[config.mk]
export PLATFORM = asap7
export DESIGN_NAME = joybus_tx_flat
export DESIGN_NICKNAME = d
export VERILOG_FILES = /design/src/rtl/joybus_tx_if.sv /design/src/rtl/joybus_tx.sv /design/src/flat_wrapper.sv
export SDC_FILE = /design/constraint.sdc
export NUM_CORES = 1
export LEC_CHECK = 0
export ABC_AREA = 1
export ABC_CLOCK_PERIOD_IN_PS = 840
export BUFFER_PORTS_ARGS = -buffer_cell BUFx2_ASAP7_75t_R
export CORE_MARGIN = 1
export CORE_UTILIZATION = 50
export CORNER = TC
export CTS_BUF_LIST = BUFx2_ASAP7_75t_R
export DETAILED_ROUTE_END_ITERATION = 7
export PLACE_DENSITY_LB_ADDON = 0.1
export SYNTH_ARGS = -nofsm -noshare
export SYNTH_HDL_FRONTEND = slang
export SYNTH_SLANG_ARGS = --single-unit
[constraint.sdc]
# times in ps, capacitances in fF
create_clock -name clk -period 840 [get_ports clk]
set_input_delay 126 -clock clk [delete_from_list [all_inputs] [get_ports clk]]
set_output_delay 126 -clock clk [all_outputs]
set_load 3 [all_outputs]
[src/rtl/joybus_tx_if.sv]
// Joybus transmitter request/status bundle: frame request from the
// sequencer, open-drain pull-low enable and busy/done status back.
interface joybus_tx_if;
  logic        tx_start;
  logic [63:0] tx_data;
  logic [6:0]  tx_nbits;
  logic        tx_stop_dev;
  logic        jb_drive_low;
  logic        tx_busy;
  logic        tx_done;

  modport master (
    output tx_start, tx_data, tx_nbits, tx_stop_dev,
    input  jb_drive_low, tx_busy, tx_done
  );

  modport slave (
    input  tx_start, tx_data, tx_nbits, tx_stop_dev,
    output jb_drive_low, tx_busy, tx_done
  );
endinterface

[src/rtl/joybus_tx.sv]
// Joybus frame serialiser: MSB-first pulse-width bits plus a console- or
// device-length stop bit, emitted as a registered open-drain pull-low enable.
module joybus_tx #(
  parameter int CLKS_PER_US = 100
) (
  input  logic        clk,
  input  logic        rst,
  joybus_tx_if.slave  bus
);

  localparam int T    = 4 * CLKS_PER_US;
  localparam int PH_W = (T > 1) ? $clog2(T) : 1;

  // Phase lengths are loaded minus one; the counter expires at zero.
  localparam logic [PH_W-1:0] LOW1_M1  = PH_W'(CLKS_PER_US - 1);
  localparam logic [PH_W-1:0] LOW0_M1  = PH_W'(3 * CLKS_PER_US - 1);
  localparam logic [PH_W-1:0] HIGH1_M1 = PH_W'(3 * CLKS_PER_US - 1);
  localparam logic [PH_W-1:0] HIGH0_M1 = PH_W'(CLKS_PER_US - 1);
  localparam logic [PH_W-1:0] STOPC_M1 = PH_W'(CLKS_PER_US - 1);
  localparam logic [PH_W-1:0] STOPD_M1 = PH_W'(2 * CLKS_PER_US - 1);

  typedef enum logic [2:0] {
    IDLE, BIT_LOW, BIT_HIGH, STOP_LOW, DONE
  } state_t;

  state_t            state;
  logic [PH_W-1:0]   cnt;
  logic [6:0]        nbits_q;
  logic              stop_dev_q;
  logic [63:0]       shreg;
  logic              accept;
  logic              shift_en;

  function automatic logic [6:0] sat_nbits(input logic [6:0] n);
    return (n > 7'd64) ? 7'd64 : n;
  endfunction

  function automatic logic [PH_W-1:0] low_m1(input logic b);
    return b ? LOW1_M1 : LOW0_M1;
  endfunction

  function automatic logic [PH_W-1:0] high_m1(input logic b);
    return b ? HIGH1_M1 : HIGH0_M1;
  endfunction

  function automatic logic [PH_W-1:0] stop_m1(input logic dev);
    return dev ? STOPD_M1 : STOPC_M1;
  endfunction

  assign accept   = (state == IDLE) && bus.tx_start && !bus.tx_busy;
  assign shift_en = (state == BIT_HIGH) && (cnt == '0);

  // Frame shadow is pure data: no reset, only loaded on accept and shifted per bit.
  always_ff @(posedge clk) begin
    if (accept)
      shreg <= bus.tx_data;
    else if (shift_en)
      shreg <= {shreg[62:0], 1'b0};
  end

  always_ff @(posedge clk or posedge rst) begin
    if (rst) begin
      state            <= IDLE;
      cnt              <= '0;
      nbits_q          <= '0;
      stop_dev_q       <= 1'b0;
      bus.jb_drive_low <= 1'b0;
      bus.tx_busy      <= 1'b0;
      bus.tx_done      <= 1'b0;
    end else begin
      bus.tx_done <= 1'b0;
      case (state)
        IDLE: begin
          if (accept) begin
            bus.tx_busy      <= 1'b1;
            bus.jb_drive_low <= 1'b1;
            stop_dev_q       <= bus.tx_stop_dev;
            nbits_q          <= sat_nbits(bus.tx_nbits);
            if (sat_nbits(bus.tx_nbits) == 7'd0) begin
              state <= STOP_LOW;
              cnt   <= stop_m1(bus.tx_stop_dev);
            end else begin
              state <= BIT_LOW;
              cnt   <= low_m1(bus.tx_data[63]);
            end
          end
        end
        BIT_LOW: begin
          if (cnt == '0) begin
            state            <= BIT_HIGH;
            bus.jb_drive_low <= 1'b0;
            cnt              <= high_m1(shreg[63]);
          end else begin
            cnt <= cnt - 1'b1;
          end
        end
        BIT_HIGH: begin
          if (cnt == '0) begin
            nbits_q          <= nbits_q - 7'd1;
            bus.jb_drive_low <= 1'b1;
            if (nbits_q == 7'd1) begin
              state <= STOP_LOW;
              cnt   <= stop_m1(stop_dev_q);
            end else begin
              // Next bit is shreg[62]: the shift lands on this same edge.
              state <= BIT_LOW;
              cnt   <= low_m1(shreg[62]);
            end
          end else begin
            cnt <= cnt - 1'b1;
          end
        end
        STOP_LOW: begin
          if (cnt == '0) begin
            state            <= DONE;
            bus.jb_drive_low <= 1'b0;
            bus.tx_busy      <= 1'b0;
            bus.tx_done      <= 1'b1;
          end else begin
            cnt <= cnt - 1'b1;
          end
        end
        DONE: begin
          state <= IDLE;
        end
        default: begin
          state            <= IDLE;
          bus.jb_drive_low <= 1'b0;
          bus.tx_busy      <= 1'b0;
        end
      endcase
    end
  end

endmodule

[src/flat_wrapper.sv]
// flat-port wrapper written by rule: the top's interface ports become plain ports
module joybus_tx_flat 
#(
  parameter int CLKS_PER_US = 100
)
  (clk, rst, bus_tx_start, bus_tx_data, bus_tx_nbits, bus_tx_stop_dev, bus_jb_drive_low, bus_tx_busy, bus_tx_done);
  joybus_tx_if bus_i ();
  input  logic clk;
  input  logic rst;
  input wire logic [$bits(bus_i.tx_start)-1:0] bus_tx_start;
  input wire logic [$bits(bus_i.tx_data)-1:0] bus_tx_data;
  input wire logic [$bits(bus_i.tx_nbits)-1:0] bus_tx_nbits;
  input wire logic [$bits(bus_i.tx_stop_dev)-1:0] bus_tx_stop_dev;
  output wire logic [$bits(bus_i.jb_drive_low)-1:0] bus_jb_drive_low;
  output wire logic [$bits(bus_i.tx_busy)-1:0] bus_tx_busy;
  output wire logic [$bits(bus_i.tx_done)-1:0] bus_tx_done;
  assign bus_i.tx_start = bus_tx_start;
  assign bus_i.tx_data = bus_tx_data;
  assign bus_i.tx_nbits = bus_tx_nbits;
  assign bus_i.tx_stop_dev = bus_tx_stop_dev;
  assign bus_jb_drive_low = bus_i.jb_drive_low;
  assign bus_tx_busy = bus_i.tx_busy;
  assign bus_tx_done = bus_i.tx_done;
  joybus_tx #(.CLKS_PER_US(CLKS_PER_US)) u_core (.clk(clk), .rst(rst), .bus(bus_i));
endmodule
==> out/results.env, run 1 <==
STATUS='finished clean'
SINK_COUNT_OF_THE_CLOCK_TREE=87
DRTANTENNAVIOLNETS=0
DETAIL_ROUTE.WIRELENGTH_MM=1.18
HOLD_FIX_BUFFERS_CTS=0
ANTENNA_CELLS_INSERTED=0
FINAL-HOLD-VIOLATION-COUNT=0
SEQUENTIAL_ELEMENT_SHARE_OF_THE_SYNTHESIZED_AREA_PCT=39.2
M2_USAGE_PCT=18.6
FLOORPLAN.ROWS=43
M2WIRELENGTH_UM=514
DPL_CELL_AREA_SQ_UM=76.7
GRT.OVERFLOW.TOTAL=0
FINAL_CELLS=732
TRITONCTS.NUM_BUFFERS=9
DIE_Y_UM=13.8
REGAREA_SQ_UM=27.4
FIN_NETS=716
DRTPASS1ITERATIONS=4
MULTIINPUTGATEAREA_SQ_UM=38.4
MAXIMUM_BUFFER_DEPTH_OF_THE_CLOCK_TREE=2
YS_SEQ_ELEMENTS=87
GROUTE.LAYER.M3.USAGE_PCT=13.8
MAXSLEWVIOLCOUNT=0
AREA_GROWTH_FROM_SYNTHESIS_TO_FINAL_LAYOUT_PCT=11.4
VIASPERCELL=6.40
GRT_TOTAL_USAGE_PCT=7.90
PLACEMENT.IO_BUFFERS=77
WORST-SETUP-PATH-TYPE='register to register'
GP_CONGESTION=0.515
CELL_BREAKDOWN_OF_THE_CRITICAL_PATH='NAND2x2 > NOR2x2 > NAND2x2 > NOR2x2 > NAND2x2 > NAND2x2 > BUFx3 > NOR2x1 > AO21x1'
SYNTH.YOSYS.WARNINGS=1
ROUTED_WIRE_LENGTH_PER_INSTANCE_UM=1.61
FIN_HOLD_WS_PS=63.6
FMAX_MHz=2200
WL_M4_UM=91
CRIT_PATH_END_KIND='register'
CRIT_PATH_TOP_DELAY_CELL='DFFASRHQNx1_ASAP7_75t_R'
CP_DATA_REQUIRED_TIME_PS=894
GRT-BUSIEST-LAYER='M2'
CRIT_PATH_START_KIND='register'
START_UTIL_PCT=51.1
FIN_SETUP_TNS_PS=0
MAX_CAP_VIOLATIONS=0
INITIALDRTVIOLATIONCOUNT=154
SYNTH_UNIQUE_CELLS=28
POWER.IR.VDD_WORST_uV=1040
CTS_MAX_LEVEL=3
PLACEDCELLCOUNT=716
POST_SYNTH_INST_COUNT=558
GRT_START_MAX_NET_PINS=127
CTSROOTBUFFERMASTER='BUFx2_ASAP7_75t_R'
CORE_REGION_AREA_SQ_UM=137
FINAL.SETUP_SKEW_PS=7.76
DIE_WIDTH_UM=13.8
DETAILROUTE.VIA_COUNT=4682
LAYOUT.CELL_AREA.NON_FILLER_SQ_UM=77.9
CTS_TREE='done'
POWER_DENSITY_nW_PER_UM2=2330
POST-ROUTE-PERIOD-UTIL_PCT=54.1
DP.FINAL_HPWL_UM=858
NUM_IO_PINS=78
GLOBAL_ROUTE_WIRE_LENGTH_BEFORE_REPAIR_MM=1.99
CLKLATENCYLATEPIN_PS=69
P_LEAK_uW=0.0713
WORSTHOLDPATHTYPE='register to register'
SLOWEST_DELAY_PS=88
VIA_COUNT_OF_THE_FIRST_GLOBAL_ROUTING_PASS=4584
PLACEMENT.SETUP.WORST_SLACK_PS=390
SETUP.REG_TO_REG.WORST_SLACK_PS=386
WORST_SLACK_PS=386
USE_M4_PCT=3.07
WORSTMARGINPINSLEW_PS=261
WORST-PATH-MAX-FANOUT=41
CLK_PIN_SLEW_WORST_PATHS_PS=43
WORST_PATH_MOST_REPEATED_CELL='NAND2x2_ASAP7_75t_R'
DRC=0
DRIVE_ABOVE_1_SHARE_PCT=22.0
FINALSETUPVIOLATIONS=0
RSZ0062_AT_GRT='no'
FINAL.FILL_COUNT=791
RELSLEWSLACK_PCT=18.4
FINALCRITICALPERIOD_PS=454
TOTAL_LENGTH_OF_ROUTED_M3_WIRES_UM=509
CTS_REPAIR_RESIZE_COUNT=0
POSTCTSSETUPREPAIRBUFS=0
DIE_AREA_SQ_UM=191
TIMING.CRITICAL_PATH.ARRIVAL_PS=509
POST_SYNTH.CELL_AREA_AVG_SQ_UM=0.125
SYNTH.CELL_AREA_SQ_UM=69.9
==> worst paths after layout <==
path,start,endpoint,cells after the start
max,u_core.cnt[0]$_DFFE_PP0P_,u_core.shreg[55]$_DFFE_PP_,9
min,u_core.bus.jb_drive_low$_DFFE_PP0P_,u_core.bus.jb_drive_low$_DFFE_PP0P_,3
max reg2reg,u_core.cnt[0]$_DFFE_PP0P_,u_core.shreg[55]$_DFFE_PP_,9
min reg2reg,u_core.bus.jb_drive_low$_DFFE_PP0P_,u_core.bus.jb_drive_low$_DFFE_PP0P_,3
max in group asynchronous,rst,u_core.cnt[8]$_DFFE_PP0P_,2
min in group asynchronous,rst,u_core.nbits_q[5]$_DFFE_PP0P_,2
==> final cells by class <==
| type | count | area share (%) |
|---|---|---|
| inverter | 30 | 1.69 |
| tap | 86 | 3.22 |
| clock inverter | 5 | 0.431 |
| sequential | 87 | 35.2 |
| tie | 23 | 1.29 |
| timing repair buffer | 81 | 7.81 |
| clock buffer | 11 | 1.03 |
| multi-input combinational | 409 | 49.4 |
==> kinds of logic (layout without fill, tap and decap cells) <==
group,after synthesis,count (layout),synth area share [%]
flops,87,87,39.2
buf+inv,61,127,5.78
xor+xnor,3,3,0.688
compound gates,184,184,25.3
other cells,1,23,0.0626
simple gates,222,222,29.0
==> cell usage in the layout (no fill, tap or decap), types with 2 or more instances in the layout <==
cell / count
BUFx2_ASAP7_75t_R: 88
INVx2_ASAP7_75t_R: 2
INVx1_ASAP7_75t_R: 30
NAND2x1_ASAP7_75t_R: 30
BUFx3_ASAP7_75t_R: 2
AOI21x1_ASAP7_75t_R: 15
AND3x1_ASAP7_75t_R: 7
DFFASRHQNx1_ASAP7_75t_R: 23
OR3x1_ASAP7_75t_R: 3
AND2x2_ASAP7_75t_R: 14
AO22x1_ASAP7_75t_R: 5
NAND3x1_ASAP7_75t_R: 5
TIEHIx1_ASAP7_75t_R: 23
NOR2x1_ASAP7_75t_R: 154
XNOR2x2_ASAP7_75t_R: 2
NAND2x2_ASAP7_75t_R: 4
AO21x1_ASAP7_75t_R: 122
NOR3x1_ASAP7_75t_R: 2
OAI21x1_ASAP7_75t_R: 20
DFFHQNx1_ASAP7_75t_R: 64
NOR2x2_ASAP7_75t_R: 2
AO21x2_ASAP7_75t_R: 20
INVx3_ASAP7_75t_R: 3
BUFx6f_ASAP7_75t_R: 2
==> critical path: cells and delay by family (launching register included) <==
kind	cells	cell delay, ps
flops	1	88
compound gates	1	20
buf+inv	1	78
simple gates	7	240
==> cells in the mapped netlist <==
library cell	number	area share [%]
NAND3x1_ASAP7_75t_R	5	1.1
DFFHQNx1_ASAP7_75t_R	64	27
NOR3x1_ASAP7_75t_R	2	0.46
NOR2x1_ASAP7_75t_R	154	19
AO21x2_ASAP7_75t_R	20	2.9
BUFx2_ASAP7_75t_R	19	2.0
DFFASRHQNx1_ASAP7_75t_R	23	12
AND3x1_ASAP7_75t_R	7	0.88
AO32x1_ASAP7_75t_R	1	0.17
BUFx4f_ASAP7_75t_R	2	0.33
OR3x1_ASAP7_75t_R	3	0.38
NAND2x2_ASAP7_75t_R	4	0.83
OR2x2_ASAP7_75t_R	1	0.13
BUFx6f_ASAP7_75t_R	1	0.21
BUFx12f_ASAP7_75t_R	1	0.38
NOR2x2_ASAP7_75t_R	2	0.42
AOI21x1_ASAP7_75t_R	15	2.5
BUFx3_ASAP7_75t_R	8	1.0
XOR2x2_ASAP7_75t_R	1	0.23
NAND2x1_ASAP7_75t_R	30	3.8
TIEHIx1_ASAP7_75t_R	1	0.063
INVx1_ASAP7_75t_R	30	1.9
AO22x1_ASAP7_75t_R	5	0.94
OA21x2_ASAP7_75t_R	1	0.15
AND2x2_ASAP7_75t_R	14	1.8
OAI21x1_ASAP7_75t_R	20	3.3
XNOR2x2_ASAP7_75t_R	2	0.46
AO21x1_ASAP7_75t_R	122	15
==> per-layer routing <==
metal  part of all wire (%)  up-vias
M1                        -     1966
M7                        0        -
M6                        0        0
M2                       44     2464
M3                       43      193
M5                      5.2        2
M4                      7.7       57
==> metrics by stage <==
step | utilization [%] | power [uW]
finish | 57.0 | 182
global placement | 56.1 | 130
global route | 57.0 | 188
detailed placement | 56.1 | 130
floorplan | - | 123
CTS | 57.0 | 184
==> flip-flops by register name (all words and copies together), names as in the netlist <==
| signal | count |
|---|---|
| u_core.bus.jb_drive_low | 1 |
| u_core.bus.tx_busy | 1 |
| u_core.bus.tx_done | 1 |
| u_core.cnt | 9 |
| u_core.nbits_q | 7 |
| u_core.shreg | 64 |
| u_core.state | 3 |
| u_core.stop_dev_q | 1 |
==> power by group <==
part / switching, uW / internal, uW / leakage, uW
Sequential: 0.699 / 113 / 0.0177
Clock: 41.1 / 15.2 / 0.00108
Combinational: 5.24 / 6.38 / 0.0525
Total: 47.0 / 134 / 0.0713
Power figures use the tool's default switching activity.
==> run 2: changes to the inputs <==
ABC_CLOCK_PERIOD_IN_PS = 390   (was 840)
clock period = 390 ps   (was 840 ps; I/O delays follow)
==> run 2 against run 1 <==
Sequential share of layout area decreased by 0.16 points. Register-to-register slack got worse by 370 ps. Hold slack got worse by 55 ps. Maximum frequency increased by 20%. Core utilization increased by 0.27 points. Critical path type unchanged.
==> out/results.env, run 2 (same netlist as run 1, synthesis figures left out) <==
INITIALDRTVIOLATIONCOUNT=178  # +16%
PLACEMENT.IO_BUFFERS=77  # unchanged
TIMING.CRITICAL_PATH.ARRIVAL_PS=428  # -80 ps
GRT_TOTAL_USAGE_PCT=7.64  # -0.26 points
HIGHEST_LAYER='M5'
MAX_FLOP_REGISTER='u_core.shreg'
FINAL.SETUP_SKEW_PS=7.71  # -0.0464 ps
R2R.WORST_PATH.CELLS=9  # unchanged
CLK_PIN_SLEW_WORST_PATHS_PS=42  # about the same
GRT.OVERFLOW.TOTAL=0  # unchanged
WORSTHOLDPATHCELLS=2  # -1
NUM_IO_PINS=78  # unchanged
FINALCRITICALPERIOD_PS=379  # -75.6 ps
CRIT_PATH_TOP_DELAY_CELL='DFFASRHQNx1_ASAP7_75t_R'
DIE_AREA_SQ_UM=191  # unchanged
CLKLATENCYLATEPIN_PS=69  # about the same
MAXSLEWVIOLCOUNT=0  # unchanged
WL_M4_UM=81  # -11%
FINALSETUPVIOLATIONS=0  # unchanged
SINK_COUNT_OF_THE_CLOCK_TREE=87  # unchanged
DRTPASS1ITERATIONS=2  # -2
P_LEAK_uW=0.0723  # +1.4%
MAX_CAP_VIOLATIONS=0  # unchanged
MULTIINPUTGATEAREA_SQ_UM=38.4  # unchanged
FINAL.FILL_COUNT=777  # -1.8%
POWER.IR.VDD_WORST_uV=2160  # +110%
CRIT_PATH_START_KIND='register'
WORST_R2R_ENDPOINT='u_core.nbits_q[5]$_DFFE_PP0P_'
WORST_PATH_MOST_REPEATED_CELL='NAND2x2_ASAP7_75t_R'
CP_DATA_REQUIRED_TIME_PS=440  # -455 ps
DRIVE_ABOVE_1_SHARE_PCT=22.2  # +0.24 points
LAYOUT_COMMONEST_CELL='NOR2x1_ASAP7_75t_R'
ROUTED_WIRE_LENGTH_PER_INSTANCE_UM=1.55  # -3.6%
WORSTHOLDPATHTYPE='input pin to register'
CTS_MAX_LEVEL=3  # unchanged
GRT_START_MAX_NET_PINS=104  # -18%
VIA_COUNT_OF_THE_FIRST_GLOBAL_ROUTING_PASS=4503  # -1.8%
FMAX_MHz=2640  # +20%
POST-ROUTE-PERIOD-UTIL_PCT=97.1  # +43 points
HOLD_END='u_core.shreg[0]$_SDFFCE_PN0P_'
STATUS='finished clean'
DIE_WIDTH_UM=13.8  # unchanged
WORST-PATH-MAX-FANOUT=56  # +37%
CRIT_PATH_END_KIND='register'
CTS_REPAIR_RESIZE_COUNT=0  # unchanged
FIN_NETS=719  # +0.42%
START_UTIL_PCT=51.1  # unchanged
ANTENNA_CELLS_INSERTED=0  # unchanged
HOLD_START='bus_tx_data[0]'
DRC=0  # unchanged
CELL_BREAKDOWN_OF_THE_CRITICAL_PATH='NAND2x2 > NOR2x2 > NAND2x2 > NOR2x2 > NAND2x2 > NAND2x2 > BUFx6f > NOR2x1 > AO21x1'
AREA_GROWTH_FROM_SYNTHESIS_TO_FINAL_LAYOUT_PCT=11.9
CTS_TREE='done'
FLOORPLAN.ROWS=43  # unchanged
SETUP.REG_TO_REG.WORST_SLACK_PS=11  # -374 ps
GP_CONGESTION=0.508  # -1.3%
TRITONCTS.NUM_BUFFERS=9  # unchanged
FINAL-HOLD-VIOLATION-COUNT=0  # unchanged
DETAIL_ROUTE.WIRELENGTH_MM=1.14  # -3.3%
FIN_SETUP_TNS_PS=0  # unchanged
REGAREA_SQ_UM=27.4  # unchanged
TOTAL_LENGTH_OF_ROUTED_M3_WIRES_UM=490  # -3.7%
MAXIMUM_BUFFER_DEPTH_OF_THE_CLOCK_TREE=2  # unchanged
SLOWEST_DELAY_PS=87  # about the same
DRTANTENNAVIOLNETS=0  # unchanged
LARGEST_REG_FLOPS=64  # unchanged
GLOBAL_ROUTE_WIRE_LENGTH_BEFORE_REPAIR_MM=1.94  # -2.8%
WORST-SETUP-PATH-TYPE='register to register'
VIASPERCELL=6.32  # -1.2%
DIE_Y_UM=13.8  # unchanged
FINAL_CELLS=734  # +0.27%
DETAILROUTE.VIA_COUNT=4640  # -0.90%
WORSTMARGINPINSLEW_PS=199  # -62.1 ps
HOLD_FIX_BUFFERS_CTS=0  # unchanged
CORE_REGION_AREA_SQ_UM=137  # unchanged
R2R_STARTPOINT='u_core.cnt[0]$_DFFE_PP0P_'
DP.FINAL_HPWL_UM=825  # -3.8%
M2WIRELENGTH_UM=496  # -3.5%
FINAL_CORE_UTIL_PCT=57.2  # +0.27 points
MOST-COMMON-LAYOUT-CELLS='154 x NOR2x1_ASAP7_75t_R, 122 x AO21x1_ASAP7_75t_R, 88 x BUFx2_ASAP7_75t_R'
RSZ0062_AT_GRT='no'
BIGGESTREGSBYFLOPS='u_core.shreg (64), u_core.cnt (9), u_core.nbits_q (7)'
PLACEDCELLCOUNT=718  # +0.28%
POSTCTSSETUPREPAIRBUFS=0  # unchanged
P_TOTAL_uW=388  # +110%
RELSLEWSLACK_PCT=37.8  # +19 points
CTSROOTBUFFERMASTER='BUFx2_ASAP7_75t_R'
POWER_DENSITY_nW_PER_UM2=4970  # +110%
-- run 2: cell count changes in the layout (fill, tap and decap cells not counted) --
cell / delta
BUFx6f_ASAP7_75t_R: -1
INVx4_ASAP7_75t_R: +1
BUFx3_ASAP7_75t_R: +1
BUFx10_ASAP7_75t_R: +2
INVx3_ASAP7_75t_R: -1
-- run 2: cell type report --
cell class | count | area share, %
Multi-Input combinational cell | 409 | 49.1
Tap cell | 86 | 3.21
Tie cell | 23 | 1.29
Timing Repair Buffer | 84 | 8.31
Inverter | 30 | 1.68
Clock buffer | 10 | 0.932
Sequential cell | 87 | 35.0
Clock inverter | 5 | 0.447
-- run 2: through the flow --
stage               hold slack (ps)  cell area (sq um)  setup slack, ps
floorplan                      64.6               70.9             55.7
global placement               66.5               77.1             39.1
detailed placement             66.7               77.1             31.9
CTS                            1.90               78.1             22.2
global route                  0.923               78.2            0.997
finish                         9.07               78.2             11.3
-- run 2: worst max path at each step --
| stage | start | end | cells after the start |
|---|---|---|---|
| 6_report | u_core.cnt[0]$_DFFE_PP0P_ | u_core.nbits_q[5]$_DFFE_PP0P_ | 9 |
| 5_1_grt | u_core.cnt[0]$_DFFE_PP0P_ | u_core.nbits_q[5]$_DFFE_PP0P_ | 9 |
| 4_1_cts | u_core.cnt[0]$_DFFE_PP0P_ | u_core.nbits_q[5]$_DFFE_PP0P_ | 9 |
| 3_5_place_dp | u_core.cnt[0]$_DFFE_PP0P_ | u_core.nbits_q[3]$_DFFE_PP0P_ | 9 |
| 3_3_place_gp | u_core.cnt[0]$_DFFE_PP0P_ | u_core.shreg[63]$_DFFE_PP_ | 9 |
| 2_1_floorplan | u_core.cnt[0]$_DFFE_PP0P_ | u_core.nbits_q[6]$_DFFE_PP0P_ | 10 |
-- run 2: per-layer routing --
metal | track usage [%] | vias up
M1 | - | 1971
M2 | 17.9 | 2447
M3 | 13.1 | 166
M4 | 2.82 | 56
M5 | 4.17 | 0
M6 | 0 | 0
M7 | 0 | -
-- run 2: critical path, delay by kind of cell, from the launching register on --
kind,cells,cell delay (ps)
AO/OA/AOI/OAI,1,20
buffers and inverters,1,38
flip-flops,1,87
AND/OR/NAND/NOR,7,188
-- run 2: report_power, final --
| group | internal [uW] | total, uW | switching [uW] |
|---|---|---|---|
| sequential | 243 | 245 | 1.46 |
| combinational | 13.9 | 24.9 | 11.0 |
| clock | 30.4 | 119 | 88.4 |
==> run 3: changes to the inputs <==
PLACE_DENSITY_LB_ADDON = 0.05   (was 0.1)
==> run 3 against run 2 <==
Power up 1.1%. Via count up 1.6%. Clock-buffer cell count down 1. Sequential share of layout area down 0.27 points. Global-route usage up 0.095 points. Final area up 0.78%. Critical path depth unchanged. Register-to-register slack better by 27 ps. Clock skew down 0.30 ps. Maximum frequency up 7.7%. Die area unchanged. Routed wire length up 0.79%.
==> out/results.env, run 3 (same netlist as run 1, synthesis figures left out) <==
P_SW_SHARE_PCT=26.8  # +0.82 points
GRT_TOTAL_USAGE_PCT=7.73  # +0.095 points
WORST-PATH-MAX-FANOUT=18  # -68%
DETAILROUTE.VIA_COUNT=4716  # +1.6%
FINAL-HOLD-VIOLATION-COUNT=0  # unchanged
DP.FINAL_HPWL_UM=850  # +3.0%
NUM_IO_PINS=78  # unchanged
MAX_FLOP_REGISTER='u_core.shreg'
GRT.OVERFLOW.TOTAL=0  # unchanged
DPL_CELL_AREA_SQ_UM=77.5  # +0.61%
GLOBAL_ROUTE_WIRE_LENGTH_BEFORE_REPAIR_MM=1.96  # +1.0%
FMAX_MHz=2840  # +7.7%
POSTCTSSETUPREPAIRBUFS=0  # unchanged
ANTENNA_CELLS_INSERTED=0  # unchanged
TRITONCTS.NUM_BUFFERS=9  # unchanged
COMB_POWER_SHARE_PCT=6.4  # about the same
CLKPWRFRAC_PCT=31.3  # +0.7 points
MULTIINPUTGATEAREA_SQ_UM=38.4  # unchanged
PLACEMENT.IO_BUFFERS=77  # unchanged
MAXSLEWVIOLCOUNT=0  # unchanged
LAYOUT.CELL_AREA.NON_FILLER_SQ_UM=78.8  # +0.78%
BIGGESTREGSBYFLOPS='u_core.shreg (64), u_core.cnt (9), u_core.nbits_q (7)'
FINAL_CORE_UTIL_PCT=57.7  # +0.45 points
RSZ0062_AT_GRT='no'
CELL_BREAKDOWN_OF_THE_CRITICAL_PATH='NAND2x2 > NOR2x2 > NAND2x2 > NOR2x2 > NAND2x2 > NAND2x2 > BUFx3 > NOR2x1 > AO21x1'
POWER.IR.VDD_WORST_uV=2420  # +12%
P_LEAK_uW=0.0737  # +1.9%
DRTPASS1ITERATIONS=3  # +1
SWITCH_PWR_uW=105  # +4.2%
FINAL.SETUP_SKEW_PS=7.41  # -0.297 ps
CP_DATA_REQUIRED_TIME_PS=441  # +2 ps
CRIT_FAMILY='simple AND/OR/NAND/NOR gates'
INTERNAL-POWER_uW=287  # about the same
FINALSETUPVIOLATIONS=0  # unchanged
CTS_MAX_LEVEL=3  # unchanged
WORST_PATH_MOST_REPEATED_CELL='NAND2x2_ASAP7_75t_R'
LAYOUT_COMMONEST_CELL='NOR2x1_ASAP7_75t_R'
CTS_TREE='done'
MAX_CAP_VIOLATIONS=0  # unchanged
POST-ROUTE-PERIOD-UTIL_PCT=90.1  # -7.0 points
STATUS='finished clean'
DIE_WIDTH_UM=13.8  # unchanged
GRT_START_MAX_NET_PINS=127  # +22%
CRIT_PATH_TOP_DELAY_CELL='DFFASRHQNx1_ASAP7_75t_R'
POWER.SHARE.SEQUENTIAL_PCT=62.3  # -0.7 points
CORE_REGION_AREA_SQ_UM=137  # unchanged
DRTANTENNAVIOLNETS=0  # unchanged
CRIT_PATH_START_KIND='register'
VIASPERCELL=6.37  # +0.81%
DRC=0  # unchanged
SINK_COUNT_OF_THE_CLOCK_TREE=87  # unchanged
FIN_NETS=724  # +0.70%
FINAL.FILL_COUNT=767  # -1.3%
POWER_DENSITY_nW_PER_UM2=4980  # +0.27%
CLKLATENCYLATEPIN_PS=70  # about the same
HOLD_FIX_BUFFERS_CTS=0  # unchanged
RELSLEWSLACK_PCT=37.2  # -0.59 points
FIN_SETUP_TNS_PS=0  # unchanged
WORSTHOLDPATHTYPE='input pin to register'
VIA_COUNT_OF_THE_FIRST_GLOBAL_ROUTING_PASS=4516  # +0.29%
CLK_PIN_SLEW_WORST_PATHS_PS=45  # +4 ps
WORSTMARGINPINSLEW_PS=201  # +1.89 ps
START_UTIL_PCT=51.1  # unchanged
DIE_AREA_SQ_UM=191  # unchanged
CTSROOTBUFFERMASTER='BUFx2_ASAP7_75t_R'
CRIT_PATH_END_KIND='register'
AREA_GROWTH_FROM_SYNTHESIS_TO_FINAL_LAYOUT_PCT=12.8
TIMING.CRITICAL_PATH.ARRIVAL_PS=403  # -26 ps
GP_CONGESTION=0.511  # +0.67%
MAXIMUM_BUFFER_DEPTH_OF_THE_CLOCK_TREE=2  # unchanged
DETAIL_ROUTE.WIRELENGTH_MM=1.15  # +0.79%
INITIALDRTVIOLATIONCOUNT=90  # -49%
ROUTED_WIRE_LENGTH_PER_INSTANCE_UM=1.55  # about the same
DRIVE_ABOVE_1_SHARE_PCT=22.9  # +0.71 points
FLOORPLAN.ROWS=43  # unchanged
SLOWEST_DELAY_PS=87  # about the same
WORST-SETUP-PATH-TYPE='register to register'
FINALCRITICALPERIOD_PS=352  # -27.2 ps
CTS_REPAIR_RESIZE_COUNT=0  # unchanged
MOST-COMMON-LAYOUT-CELLS='154 x NOR2x1_ASAP7_75t_R, 122 x AO21x1_ASAP7_75t_R, 88 x BUFx2_ASAP7_75t_R'
TIMING.CRITICAL_PATH.BUF_INV=1  # unchanged
REGAREA_SQ_UM=27.4  # unchanged
LARGEST_REG_FLOPS=64  # unchanged
DIE_Y_UM=13.8  # unchanged
==> run 3: cell types whose count changed in the layout (fill, tap and decap cells not counted), sizes merged <==
cell	delta
INV	+2
BUF	+4
==> run 3: tightest hold or removal path, delay by kind of cell <==
kind	cells	cell delay [ps]
buf+inv	1	15
compound gates	2	37
==> run 3: metrics by stage <==
step / hold WS, ps / instances / setup slack, ps / total power (uW)
after CTS: 2.94 / 738 / 38.7 / 396
after global routing: 11.1 / 740 / 22.2 / 405
after floorplan: 64.6 / 580 / 55.7 / 265
final: 18.7 / 740 / 38.5 / 392
after detailed placement: 66.1 / 722 / 43.4 / 280
after global placement: 65.6 / 722 / 49.5 / 280
==> run 3: final cells by class <==
type / instances / area share (%)
Multi-Input combinational cell: 409 / 48.8
Timing Repair Buffer: 89 / 8.93
Inverter: 30 / 1.66
Clock buffer: 9 / 0.832
Tap cell: 86 / 3.18
Tie cell: 23 / 1.28
Clock inverter: 7 / 0.629
Sequential cell: 87 / 34.7
==> run 3: worst paths after layout <==
| check | start | end | slack [ps] | depth (start not counted) |
|---|---|---|---|---|
| setup / recovery | u_core.cnt[0]$_DFFE_PP0P_ | u_core.nbits_q[2]$_DFFE_PP0P_ | 38 | 9 |
| hold reg to reg | u_core.bus.jb_drive_low$_DFFE_PP0P_ | u_core.bus.jb_drive_low$_DFFE_PP0P_ | 62 | 3 |
| min in group asynchronous | rst | u_core.nbits_q[4]$_DFFE_PP0P_ | 34 | 2 |
| setup reg to reg | u_core.cnt[0]$_DFFE_PP0P_ | u_core.nbits_q[2]$_DFFE_PP0P_ | 38 | 9 |
| max in group asynchronous | rst | u_core.state[0]$_DFFE_PP0P_ | 318 | 2 |
| hold / removal | bus_tx_data[52] | u_core.shreg[52]$_DFFE_PP_ | 19 | 3 |
==> run 3: power groups by stage <==
stage	clock network, uW	registers (uW)	logic, uW
CTS	127	245	24.9
global route	134	245	26.6
floorplan	0	255	10.1
finish	123	245	25.1
detailed placement	0	255	24.8
global placement	0	255	24.8
==> run 3: metal layers <==
| metal | wire, um | global-route usage (%) | part of all wire [%] | vias up |
|---|---|---|---|---|
| M7 | 0 | 0 | 0 | - |
| M3 | 495 | 13.5 | 43 | 179 |
| M6 | 0 | 0 | 0 | 0 |
| M2 | 497 | 17.8 | 43 | 2493 |
| M1 | - | - | - | 1982 |
| M5 | 65 | 3.66 | 5.7 | 0 |
| M4 | 88 | 3.34 | 7.7 | 62 |
